`src/rtl/tt_logic_pkg.sv`:
```
// Shared types and helpers for the truth-table logic engine.
package tt_logic_pkg;

  typedef enum logic {
    RUN  = 1'b0,
    LOAD = 1'b1
  } state_t;

  function automatic int tt_width(input int n);
    return 1 << n;
  endfunction

endpackage

```
`src/rtl/tt_shift_loader.sv`:
```
// Serial truth-table loader: shadow shift register, bit counter and optional parity check.
// Optional feature macro: TT_LOGIC_ENGINE_PARITY_EN (expects a trailing even-parity bit).
module tt_shift_loader
  import tt_logic_pkg::*;
#(
  parameter int N_IN = 4
) (
  input  logic                        clk,
  input  logic                        rst_n,
  input  logic                        start,
  input  logic                        active,
  input  logic                        cfg_valid,
  input  logic                        cfg_bit,
  output logic [tt_width(N_IN)-1:0]   shadow,
  output logic                        done,
  output logic                        commit,
  output logic                        err
);

  localparam int W = tt_width(N_IN);
  localparam logic [N_IN:0] W_CNT = (N_IN+1)'(W);
`ifdef TT_LOGIC_ENGINE_PARITY_EN
  localparam logic [N_IN:0] LAST = (N_IN+1)'(W);
`else
  localparam logic [N_IN:0] LAST = (N_IN+1)'(W - 1);
`endif

  logic [N_IN:0] cnt;
  logic          take;
  logic          last;
  logic          table_bit;
  logic          ok;

  // The counter parks one past LAST, so stray strobes during the done cycle are ignored.
  assign take      = active && cfg_valid && (cnt <= LAST);
  assign last      = take && (cnt == LAST);
  assign table_bit = take && (cnt < W_CNT);

`ifdef TT_LOGIC_ENGINE_PARITY_EN
  logic par;
  logic err_q;

  assign ok  = (cfg_bit == par);
  assign err = err_q;

  always_ff @(posedge clk or negedge rst_n) begin
    if (!rst_n) begin
      par   <= 1'b0;
      err_q <= 1'b0;
    end else if (start) begin
      par   <= 1'b0;
      err_q <= 1'b0;
    end else begin
      if (table_bit) par <= par ^ cfg_bit;
      if (last && !ok) err_q <= 1'b1;
    end
  end
`else
  assign ok  = 1'b1;
  assign err = 1'b0;
`endif

  always_ff @(posedge clk or negedge rst_n) begin
    if (!rst_n) begin
      cnt    <= '0;
      shadow <= '0;
      done   <= 1'b0;
      commit <= 1'b0;
    end else begin
      done   <= last;
      commit <= last && ok;
      if (start) begin
        cnt    <= '0;
        shadow <= '0;
      end else begin
        if (take) cnt <= cnt + 1'b1;
        // Right shift so the first bit received lands at table index 0.
        if (table_bit) shadow <= {cfg_bit, shadow[W-1:1]};
      end
    end
  end

endmodule

```
`src/rtl/tt_logic_engine.sv`:
```
// Truth-table logic engine: evaluates in_vec against a reloadable table with a valid/ready output stage.
// Optional feature macro: TT_LOGIC_ENGINE_PARITY_EN (parity-checked table loads, see tt_shift_loader).
module tt_logic_engine
  import tt_logic_pkg::*;
#(
  parameter int                        N_IN       = 4,
  parameter logic [tt_width(N_IN)-1:0] TT_DEFAULT = 16'h0760
) (
  input  logic            clk,
  input  logic            rst_n,
  input  logic            cfg_start,
  input  logic            cfg_valid,
  input  logic            cfg_bit,
  output logic            cfg_done,
  output logic            cfg_err,
  input  logic            in_valid,
  output logic            in_ready,
  input  logic [N_IN-1:0] in_vec,
  output logic            out_valid,
  input  logic            out_ready,
  output logic            out_bit,
  output logic            busy
);

  localparam int W = tt_width(N_IN);

  state_t         state;
  logic [W-1:0]   tt_q;
  logic [W-1:0]   shadow;
  logic           commit;
  logic           load_start;
  logic           accept;

  assign in_ready   = (state == RUN) && (!out_valid || out_ready);
  assign accept     = in_valid && in_ready;
  assign load_start = cfg_start && (state == RUN);

  tt_shift_loader #(.N_IN(N_IN)) u_loader (
    .clk       (clk),
    .rst_n     (rst_n),
    .start     (load_start),
    .active    (state == LOAD),
    .cfg_valid (cfg_valid),
    .cfg_bit   (cfg_bit),
    .shadow    (shadow),
    .done      (cfg_done),
    .commit    (commit),
    .err       (cfg_err)
  );

  always_ff @(posedge clk or negedge rst_n) begin
    if (!rst_n) begin
      state     <= RUN;
      busy      <= 1'b0;
      tt_q      <= TT_DEFAULT;
      out_valid <= 1'b0;
      out_bit   <= 1'b0;
    end else begin
      case (state)
        RUN: if (cfg_start) begin
          state <= LOAD;
          busy  <= 1'b1;
        end
        LOAD: if (cfg_done) begin
          state <= RUN;
          busy  <= 1'b0;
        end
        default: begin
          state <= RUN;
          busy  <= 1'b0;
        end
      endcase
      if (commit) tt_q <= shadow;
      // An accept coinciding with cfg_start still sees the old table.
      if (accept) begin
        out_valid <= 1'b1;
        out_bit   <= tt_q[in_vec];
      end else if (out_ready) begin
        out_valid <= 1'b0;
      end
    end
  end

endmodule

```
`config.mk`:
```
export PLATFORM = asap7
export DESIGN_NAME = tt_logic_engine
export DESIGN_NICKNAME = d
export VERILOG_FILES = /design/src/rtl/tt_logic_pkg.sv /design/src/rtl/tt_shift_loader.sv /design/src/rtl/tt_logic_engine.sv
export SDC_FILE = /design/constraint.sdc
export NUM_CORES = 1
export LEC_CHECK = 0
export ABC_AREA = 1
export BUFFER_PORTS_ARGS = -buffer_cell BUFx4_ASAP7_75t_R
export CAP_MARGIN = 10
export CORE_MARGIN = 2
export CORE_UTILIZATION = 55
export CORNER = BC
export CTS_CLUSTER_DIAMETER = 30
export CTS_CLUSTER_SIZE = 28
export DETAILED_ROUTE_END_ITERATION = 10
export PLACE_DENSITY = 0.78
export SYNTH_ARGS = -nofsm -noshare
export SYNTH_HDL_FRONTEND = slang
export SYNTH_HIERARCHICAL = 1
export SYNTH_MINIMUM_KEEP_SIZE = 0
export SYNTH_SLANG_ARGS = --single-unit
```
`constraint.sdc`:
```
# times in ps, capacitances in fF
create_clock -name clk -period 160 [get_ports clk]
set_clock_uncertainty 15 [all_clocks]
set_input_delay 32 -clock clk [delete_from_list [all_inputs] [get_ports clk]]
set_output_delay 32 -clock clk [all_outputs]
set_load 1 [all_outputs]
```
==> results of run 1 <==
==> final cells by class <==
| type | count | area, µm² | share of cell area (%) |
|---|---|---|---|
| inverter | 33 | 1.779 | 4.195 |
| timing repair buffer | 49 | 5.365 | 12.65 |
| sequential | 42 | 15.92 | 37.55 |
| clock buffer | 8 | 0.8456 | 1.994 |
| tap | 56 | 1.633 | 3.851 |
| tie | 43 | 1.881 | 4.436 |
| multi-input combinational | 136 | 14.97 | 35.32 |
==> power by group through the flow <==
stage / Combinational, mW / Sequential [mW] / Clock, mW
final: 0.843 / 0.683 / 0.244
after detailed placement: 0.770 / 0.704 / 0
after floorplan: 0.666 / 0.686 / 0
after global placement: 0.762 / 0.702 / 0
after global routing: 0.882 / 0.692 / 0.258
after CTS: 0.834 / 0.683 / 0.247
==> through the flow <==
stage | cell area (µm²) | setup slack [ps] | util, %
2_1_floorplan | 36.38 | -7.485 | -
3_3_place_gp | 39.47 | -2.045 | 66.67
3_5_place_dp | 39.47 | -4.084 | 66.67
4_1_cts | 42.11 | -20.93 | 71.13
5_1_grt | 42.40 | -27.52 | 71.63
6_report | 42.40 | -20.83 | 71.63
==> worst reg2reg max path: cells and delay by family (launching register included) <==
family / cells / stage delay, ps
buf+inv: 3 / 45
simple gates: 2 / 31
flops: 1 / 47
compound gates: 2 / 17
==> metal layers <==
layer	part of all wire, %	vias to the layer above	GRT usage (%)
M1	-	830	-
M2	40	1189	10.95
M3	51	74	9.899
M4	5.9	13	1.465
M5	3.0	0	1.623
M6	0	0	0
M7	0	-	0
==> cells in the mapped netlist, types with 2 or more instances <==
master | number | area share, %
DFFASRHQNx1 | 42 | 46
NOR2x1 | 26 | 6.6
INVx1 | 25 | 3.2
AO21x1 | 20 | 5.1
NAND2x1 | 20 | 5.1
NAND3x1 | 18 | 8.4
AOI21x1 | 17 | 5.7
OAI21x1 | 16 | 5.4
AND2x2 | 6 | 1.5
BUFx2 | 5 | 1.1
INVx2 | 5 | 0.84
NAND2x2 | 5 | 2.1
BUFx12f | 4 | 3.0
OA21x2 | 4 | 1.2
BUFx6f | 2 | 0.84
TIEHIx1 | 2 | 0.25
==> worst max-delay path by stage <==
stage,depth (start not counted),to,slack (ps),from
3_5_place_dp,6,u_loader/shadow[6],-4,state
6_report,3,in_ready,-21,state
3_3_place_gp,6,u_loader/shadow[6],-2,state
5_1_grt,3,in_ready,-28,state
2_1_floorplan,5,u_loader/shadow[2],-7,state
4_1_cts,3,in_ready,-21,state
==> registers in the layout, indices dropped and copies added, names as in the netlist <==
name and cells:
tt_q 16, u_loader/shadow 16, u_loader/cnt 5, busy 1, out_bit 1, out_valid 1, state 1, u_loader/done 1
==> cells by family after synthesis <==
logic type / after synthesis / share of synthesized area (%)
other: 3 / 0.3796
buffers and inverters: 46 / 10.59
AND/OR/NAND/NOR: 79 / 25.60
AO/OA/AOI/OAI: 57 / 17.38
flip-flops: 42 / 46.06
==> timing repair <==
| item | in CTS | in global routing |
|---|---|---|
| hold buffers | 10 | 0 |
| gates cloned | 0 | 1 |
| pin swaps | 0 | 1 |
| setup buffers | 7 | 0 |
| endpoints found under the hold margin | 40 | 0 |
| endpoints found under the setup margin | 22 | 38 |
| gates resized for setup | 11 | 7 |
==> run_results.csv, run 1 <==
group,metric,value,unit
status,outcome,"finished, violations left",
status,violations,"negative setup slack",
die,die_h,11.93,µm
die,row_count,28,
synthesis,synth_flop_cell,"DFFASRHQNx1",
critical_path,required,113,ps
power,cellPowerDensity,41740,nW/µm²
clock_tree,clkTransAtPathRegs,29,ps
die,design.portCount,17,
clock_tree,tritoncts,"done",
synthesis,ys_async_sr_fraction,100.0,%
timing,hold_viol,0,
critical_path,path_cells,"BUFx3 -> OA21x2 -> BUFx6f",
layout,final_nets,321,
critical_path,reg2reg_from,"state",
timing,report.final.slew_viol_count,0,
placement,place_inst,342,
synthesis,syn_area_per_cell,0.1523,µm²
routing,vias,2106,
grt,grt-ovfl-total,0,
power,p_comb_share,47.6,%
critical_path,worstSetupEndpointType,"output pin",
critical_path,critical-path-top-delay-family,"flip-flops",
critical_path,path_buf_inv,2,
die,coreArea,59.19,µm²
power,sequentialPowerShare,38.6,%
critical_path,worst-r2r-cell-count,7,
power,internal_power,1.075,mW
synthesis,yosysUniqueCellTypes,26,
grt,grt_usage,4.928,%
worst_hold_path,hold_path_class,"in -> async",
routing,wirelength,538,µm
grt,grt_first_pass_wirelength,899,µm
placement,port-buffer-count,15,
routing,m3_length,274,µm
routing,dr.pass1.iters,2,
timing,min_period_over_period,113.0,%
timing,rsz0062_at_grt,"true",
timing,tightest_slew,63.38,ps
timing,final.setup.tns,-110.0,ps
routing,drc,0,
die,initial_utilization,58.40,%
critical_path,critPathLaunchType,"register",
power,p_clk_share,13.8,%
power,swShare,39.29,%
layout,antennaDiodeCount,0,
power,netSwitchingPower,0.6953,mW
layout,layout_common_cells,"42 x DFFASRHQNx1, 42 x TIEHIx1, 25 x NOR2x1",
timing,max_clock_freq,5530,MHz
grt,grt_pass1_vias,1966,
synthesis,synthesis.area,34.57,µm²
critical_path,reg2reg_to,"u_loader/shadow[3]",
clock_tree,clkLatencyLatePin,40,ps
layout,fill_cells,321,
power,p_leak,22.12,nW
layout,drive_gt1_share,27.97,%
timing,finalCriticalPeriod,180.8,ps
routing,wl_m4,32,µm
timing,setup_ws,-20.83,ps
routing,detail-route-antenna-nets,0,
critical_path,r2r_slack,-9,ps
clock_tree,cts_buffer_depth,2,
job,drv_cap,0,
synthesis,synth_seq_cells,42,
routing,post_drt_wl_per_cell,1.466,µm
timing,setup_viol,21,
routing,drt-m2-wl,214,µm
timing,slew_headroom,80.19,%
power,ir_drop,0.007807,V
critical_path,critPathSlowestCell,"DFFASRHQNx1",
critical_path,slowest_delay,47,ps
clock_tree,htreeDepth,2,
critical_path,criticalPathCategory,"reg -> out",
clock_tree,cts.sinks,42,
grt,grt_max_degree,24,
die,dieArea,142.3,µm²
layout,stdcell_count,367,
layout,area_growth,22.65,%
critical_path,cp_max_fo,2,
die,die_w,11.93,µm
clock_tree,cts_buffers,5,
clock_tree,ctsRootBufferMaster,"BUFx2",
timing,fin_hold_ws,3.982,ps
critical_path,crit_arrival,134,ps
placement,gp_congestion,0.5339,
synthesis,yosys_warnings,33,
routing,drtIter0Drc,80,
routing,vias_per_cell,5.738,
power,totalPowerFinal,1.770,mW
placement,dp_hpwl,399.1,µm
synthesis,syn_inst,227,
synthesis,ys_seq_area_share,46.06,%
No activity file was read; power rests on OpenSTA's default activity.
==> run 2, diff against run 1 <==
Settings changed: ABC_AREA 1 to not set, CORE_UTILIZATION 55 to 54, PLACE_DENSITY 0.78 to 0.77.
==> run_results.csv, run 2 <==
group,metric,value,unit
clock_tree,ctsRootBufferMaster,"BUFx2",
routing,post_drt_wl_per_cell,1.441,µm
die,die_w,11.36,µm
grt,grt_max_degree,27,
critical_path,worstSetupEndpointType,"output pin",
die,dieArea,129.1,µm²
critical_path,crit_arrival,120,ps
timing,max_clock_freq,5985,MHz
critical_path,r2r_slack,-7,ps
grt,grt-ovfl-total,0,
critical_path,required,113,ps
layout,reg_top3,"tt_q x16, u_loader/shadow x16, u_loader/cnt x5",
synthesis,synth_comb_area_leader,"compound AO/OA/AOI/OAI gates",
placement,dp_hpwl,317.7,µm
placement,port-buffer-count,15,
layout,final_nets,282,
synthesis,synth_common_cells,"42 x DFFASRHQNx1, 31 x INVx1, 20 x AO21x1, 16 x OAI22x1, 15 x NOR2x1",
placement,gp_congestion,0.5369,
timing,setup_viol,21,
timing,fin_hold_ws,6.359,ps
synthesis,synth_xor_area_share,0.5481,%
clock_tree,htreeDepth,2,
worst_hold_path,whs_path_depth,3,
die,design.portCount,17,
placement,place_area,34.03,µm²
routing,dr.pass1.iters,4,
clock_tree,clkLatencyLatePin,40,ps
synthesis,synthTopCellsByArea,"DFFASRHQNx1 54%, OAI22x1 8.0%, AO21x1 6.0%",
grt,grt_pass1_vias,1670,
timing,min_period_over_period,104.4,%
timing,slew_headroom,74.23,%
synthesis,synthAdderAreaFrac,0,%
synthesis,synth_top_area_share,54.41,%
job,drv_cap,0,
synthesis,yosysTopAreaCell,"DFFASRHQNx1",
synthesis,ys_seq_area_share,54.41,%
timing,report.final.slew_viol_count,0,
power,cellPowerDensity,43460,nW/µm²
worst_hold_path,hold_path_end,"out_valid",
worst_hold_path,hold_path_class,"in -> reg",
die,coreArea,51.18,µm²
timing,setup_ws,-7.072,ps
routing,vias_per_cell,5.713,
routing,vias,1851,
routing,m3_length,230,µm
synthesis,ys_async_sr_fraction,100.0,%
power,p_leak,18.05,nW
critical_path,reg2reg_to,"u_loader/shadow[13]",
layout,antennaDiodeCount,0,
clock_tree,cts.sinks,42,
layout,layout_common_cells,"42 x DFFASRHQNx1, 42 x TIEHIx1, 28 x INVx1",
critical_path,cp_max_fo,2,
synthesis,synth_most_common_cell,"DFFASRHQNx1",
grt,grt_first_pass_wirelength,786,µm
synthesis,yosys.area_share.simple,14.80,%
routing,wl_m4,41,µm
clock_tree,clkTransAtPathRegs,26,ps
die,initial_utilization,57.18,%
die,row_count,26,
synthesis,syn_inst,188,
critical_path,reg2reg_from,"state",
synthesis,synth_seq_cells,42,
status,outcome,"finished, violations left",
layout,post-route-cell-area,37.25,µm²
critical_path,critPathLaunchType,"register",
clock_tree,tritoncts,"done",
synthesis,synth_flop_cell,"DFFASRHQNx1",
timing,finalCriticalPeriod,167.1,ps
critical_path,worst-r2r-cell-count,6,
critical_path,criticalPathCategory,"reg -> out",
routing,wirelength,467,µm
synthesis,synthesis.area,29.26,µm²
die,die_h,11.36,µm
synthesis,syn_area_per_cell,0.1556,µm²
routing,drtIter0Drc,69,
routing,detail-route-antenna-nets,0,
layout,area_growth,27.30,%
clock_tree,cts_buffer_depth,2,
synthesis,yosysUniqueCellTypes,28,
timing,hold_viol,0,
timing,rsz0062_at_grt,"true",
clock_tree,cts_buffers,5,
synthesis,yosys_warnings,33,
status,violations,"negative setup slack",
power,ir_drop,0.01146,V
worst_hold_path,min_from,"in_valid",
layout,drive_gt1_share,33.46,%
synthesis,synth_compound_area_share,21.52,%
grt,grt_usage,4.692,%
routing,drc,0,
routing,top_layer,"M5",
timing,tightest_slew,82.47,ps
routing,drt-m2-wl,180,µm
run 2: metal layers:
layer	track usage [%]	vias to the layer above
M5	1.597	0
M1	-	731
M2	11.03	1004
M3	9.128	101
M6	0	0
M7	0	-
M4	1.110	15
run 2: cells by family after synthesis:
group | Yosys count
AOI/OAI and AO/OA | 55
DFF | 42
and+or+nand+nor | 46
buffers and inverters | 41
xor gates and xnor gates | 1
other | 3
run 2: report_power, final:
group	switching (mW)	internal, mW
clock network	0.127	0.130
logic	0.284	0.353
registers	0.162	0.562
total	0.573	1.05
run 2: repair_timing:
action                                  CTS  global route
pin swaps                                 3            10
hold endpoints to repair                 34             1
endpoints found under the setup margin   23            26
setup buffers                             7             4
hold buffers                              7             1
gates cloned                              2             0
resized for setup                        15             6
run 2: how the worst max path moves through the flow:
stage                    from             endpoint  cells past startpoint
global route        out_valid             in_ready                      2
global placement        state              out_bit                      5
finish              out_valid             in_ready                      2
CTS                 out_valid             in_ready                      2
floorplan               state  u_loader/shadow[10]                      6
detailed placement      state              out_bit                      5
run 2: stage by stage:
stage	util (%)	TNS, ps	cells	power (mW)	setup slack [ps]
6_report	72.79	-87.90	324	1.619	-7.072
5_1_grt	72.79	-165.0	324	1.671	-11.96
4_1_cts	71.65	-43.66	319	1.592	-7.576
3_5_place_dp	66.50	-94.41	295	1.277	-6.949
3_3_place_gp	66.50	-82.59	295	1.270	-7.177
2_1_floorplan	-	-132.6	228	1.195	-13.23
run 2: final cells by class:
type,count,area [µm²]
timing repair buffer,44,4.403
fill,272,13.92
clock inverter,1,0.07290
tie,43,1.881
sequential,42,15.92
inverter,32,1.487
tap,52,1.516
multi-input combinational,103,11.14
clock buffer,7,0.8311
run 2: critical path, cell delays in order (launching register included):
cell and delay (ps):
DFFASRHQNx1 46, OA21x2 22, BUFx6f 13
==> run 3, diff against run 2 <==
Settings changed: GPL_TIMING_DRIVEN set to 0.
==> run_results.csv, run 3 (synthesis results as in run 2) <==
group,metric,value,unit
status,outcome,"finished, violations left",
status,violations,"negative setup slack",
power,totalPowerFinal,1.693,mW
timing,setup_ws,-12.27,ps
critical_path,worst-r2r-cell-count,5,
timing,rsz0062_at_grt,"true",
layout,final_nets,288,
critical_path,cp-startpoint,"state",
layout,antennaDiodeCount,0,
routing,vias,1899,
clock_tree,clkTransAtPathRegs,27,ps
clock_tree,cts_buffers,5,
timing,min_period_over_period,107.7,%
placement,gp_congestion,0.5434,
die,dieArea,129.1,µm²
clock_tree,ctsRootBufferMaster,"BUFx2",
routing,post_drt_wl_per_cell,1.382,µm
power,p_leak,18.85,nW
die,design.portCount,17,
clock_tree,tritoncts,"done",
layout,area_growth,30.34,%
routing,drtIter0Drc,47,
critical_path,cp_max_fo,3,
clock_tree,cts.sinks,42,
routing,wirelength,456,µm
clock_tree,htreeDepth,2,
grt,grt_usage,4.570,%
timing,max_clock_freq,5805,MHz
layout,final_core_util,74.53,%
die,die_w,11.36,µm
layout,fill_cells,275,
die,die_h,11.36,µm
die,coreArea,51.18,µm²
critical_path,r2r_slack,-10,ps
layout,seq_area,15.92,µm²
die,row_count,26,
placement,place_inst,295,
timing,tightest_slew,89.06,ps
critical_path,reg2reg_from,"state",
layout,drive_gt1_share,34.89,%
routing,drc,0,
routing,dr.pass1.iters,2,
routing,detail-route-antenna-nets,0,
critical_path,crit_path_end,"in_ready",
critical_path,crit_arrival,125,ps
die,initial_utilization,57.18,%
placement,dp_hpwl,319.4,µm
critical_path,criticalPathCategory,"reg -> out",
timing,setup_viol,25,
critical_path,required,113,ps
critical_path,worstSetupEndpointType,"output pin",
timing,report.final.slew_viol_count,0,
grt,grt-ovfl-total,0,
grt,grt_pass1_vias,1707,
critical_path,reg2reg_to,"u_loader/cnt[0]",
power,cellPowerDensity,44380,nW/µm²
layout,stdcell_count,330,
layout,multiInputGateArea,10.94,µm²
timing,slew_headroom,72.17,%
worst_hold_path,hold_path_class,"in -> async",
grt,grt_first_pass_wirelength,774,µm
timing,finalCriticalPeriod,172.3,ps
layout,reg_top3,"tt_q x16, u_loader/shadow x16, u_loader/cnt x5",
power,ir_drop,0.009321,V
critical_path,critPathLaunchType,"register",
placement,port-buffer-count,15,
clock_tree,cts_buffer_depth,2,
routing,vias_per_cell,5.755,
grt,grt_max_degree,42,
layout,layout_common_cells,"42 x DFFASRHQNx1, 42 x TIEHIx1, 28 x INVx1",
timing,hold_viol,0,
clock_tree,clkLatencyLatePin,40,ps
job,drv_cap,0,
==> run 3: report_power, final <==
part	internal [mW]	switching (mW)	leakage, nW	total [mW]
registers	0.562	0.164	4.49	0.727
clock network	0.130	0.127	0.723	0.257
logic	0.416	0.293	13.6	0.709
total	1.11	0.584	18.9	1.69
==> run 3: stage by stage <==
stage / setup TNS [ps] / area, µm² / worst slack, ps / hold slack (ps)
6_report: -129.8 / 38.14 / -12.27 / 6.853
5_1_grt: -208.4 / 38.14 / -17.15 / 6.404
4_1_cts: -191.3 / 36.84 / -12.43 / 0.4365
3_5_place_dp: -262.7 / 34.10 / -22.37 / 23.86
3_3_place_gp: -255.9 / 34.10 / -22.15 / 23.77
2_1_floorplan: -132.6 / 31.06 / -13.23 / -8.792
==> run 3: worst max-delay path, cell delays in order (launching register included) <==
cell         delay [ps]
DFFASRHQNx1          53
OA21x2               21
BUFx6f               12
==> run 3: worst min path at each step <==
stage	to	cells past startpoint	slack [ps]	startpoint
finish	tt_q[14]	3	7	rst_n
global route	state	3	6	cfg_start
global placement	u_loader/shadow[0]	1	24	u_loader/shadow[0]
floorplan	tt_q[10]	0	-9	rst_n
detailed placement	u_loader/shadow[0]	1	24	u_loader/shadow[0]
CTS	u_loader/shadow[15]	4	0.4	cfg_bit
==> run 3: metal layers <==
metal,global-route usage (%),wire length [µm],vias to the layer above
M7,0,0,-
M3,8.596,223,90
M4,1.173,37,14
M5,1.630,15,0
M1,-,-,742
M2,10.95,180,1053
M6,0,0,0
==> run 3: timing repair <==
action	4_1_cts	5_1_grt
hold buffers	6	1
pin swaps	2	6
resized for setup	14	14
endpoints found under the hold margin	43	1
setup endpoints to repair	23	34
setup buffers	9	10
gates cloned	1	1
==> run 3: cell type report <==
type	count	share of cell area, %
Tap cell	52	3.976
Inverter	32	3.861
Multi-Input combinational cell	102	28.67
Sequential cell	42	41.74
Clock inverter	1	0.1911
Buffer	8	2.485
Clock buffer	7	2.179
Timing Repair Buffer	43	11.96
Tie cell	43	4.931
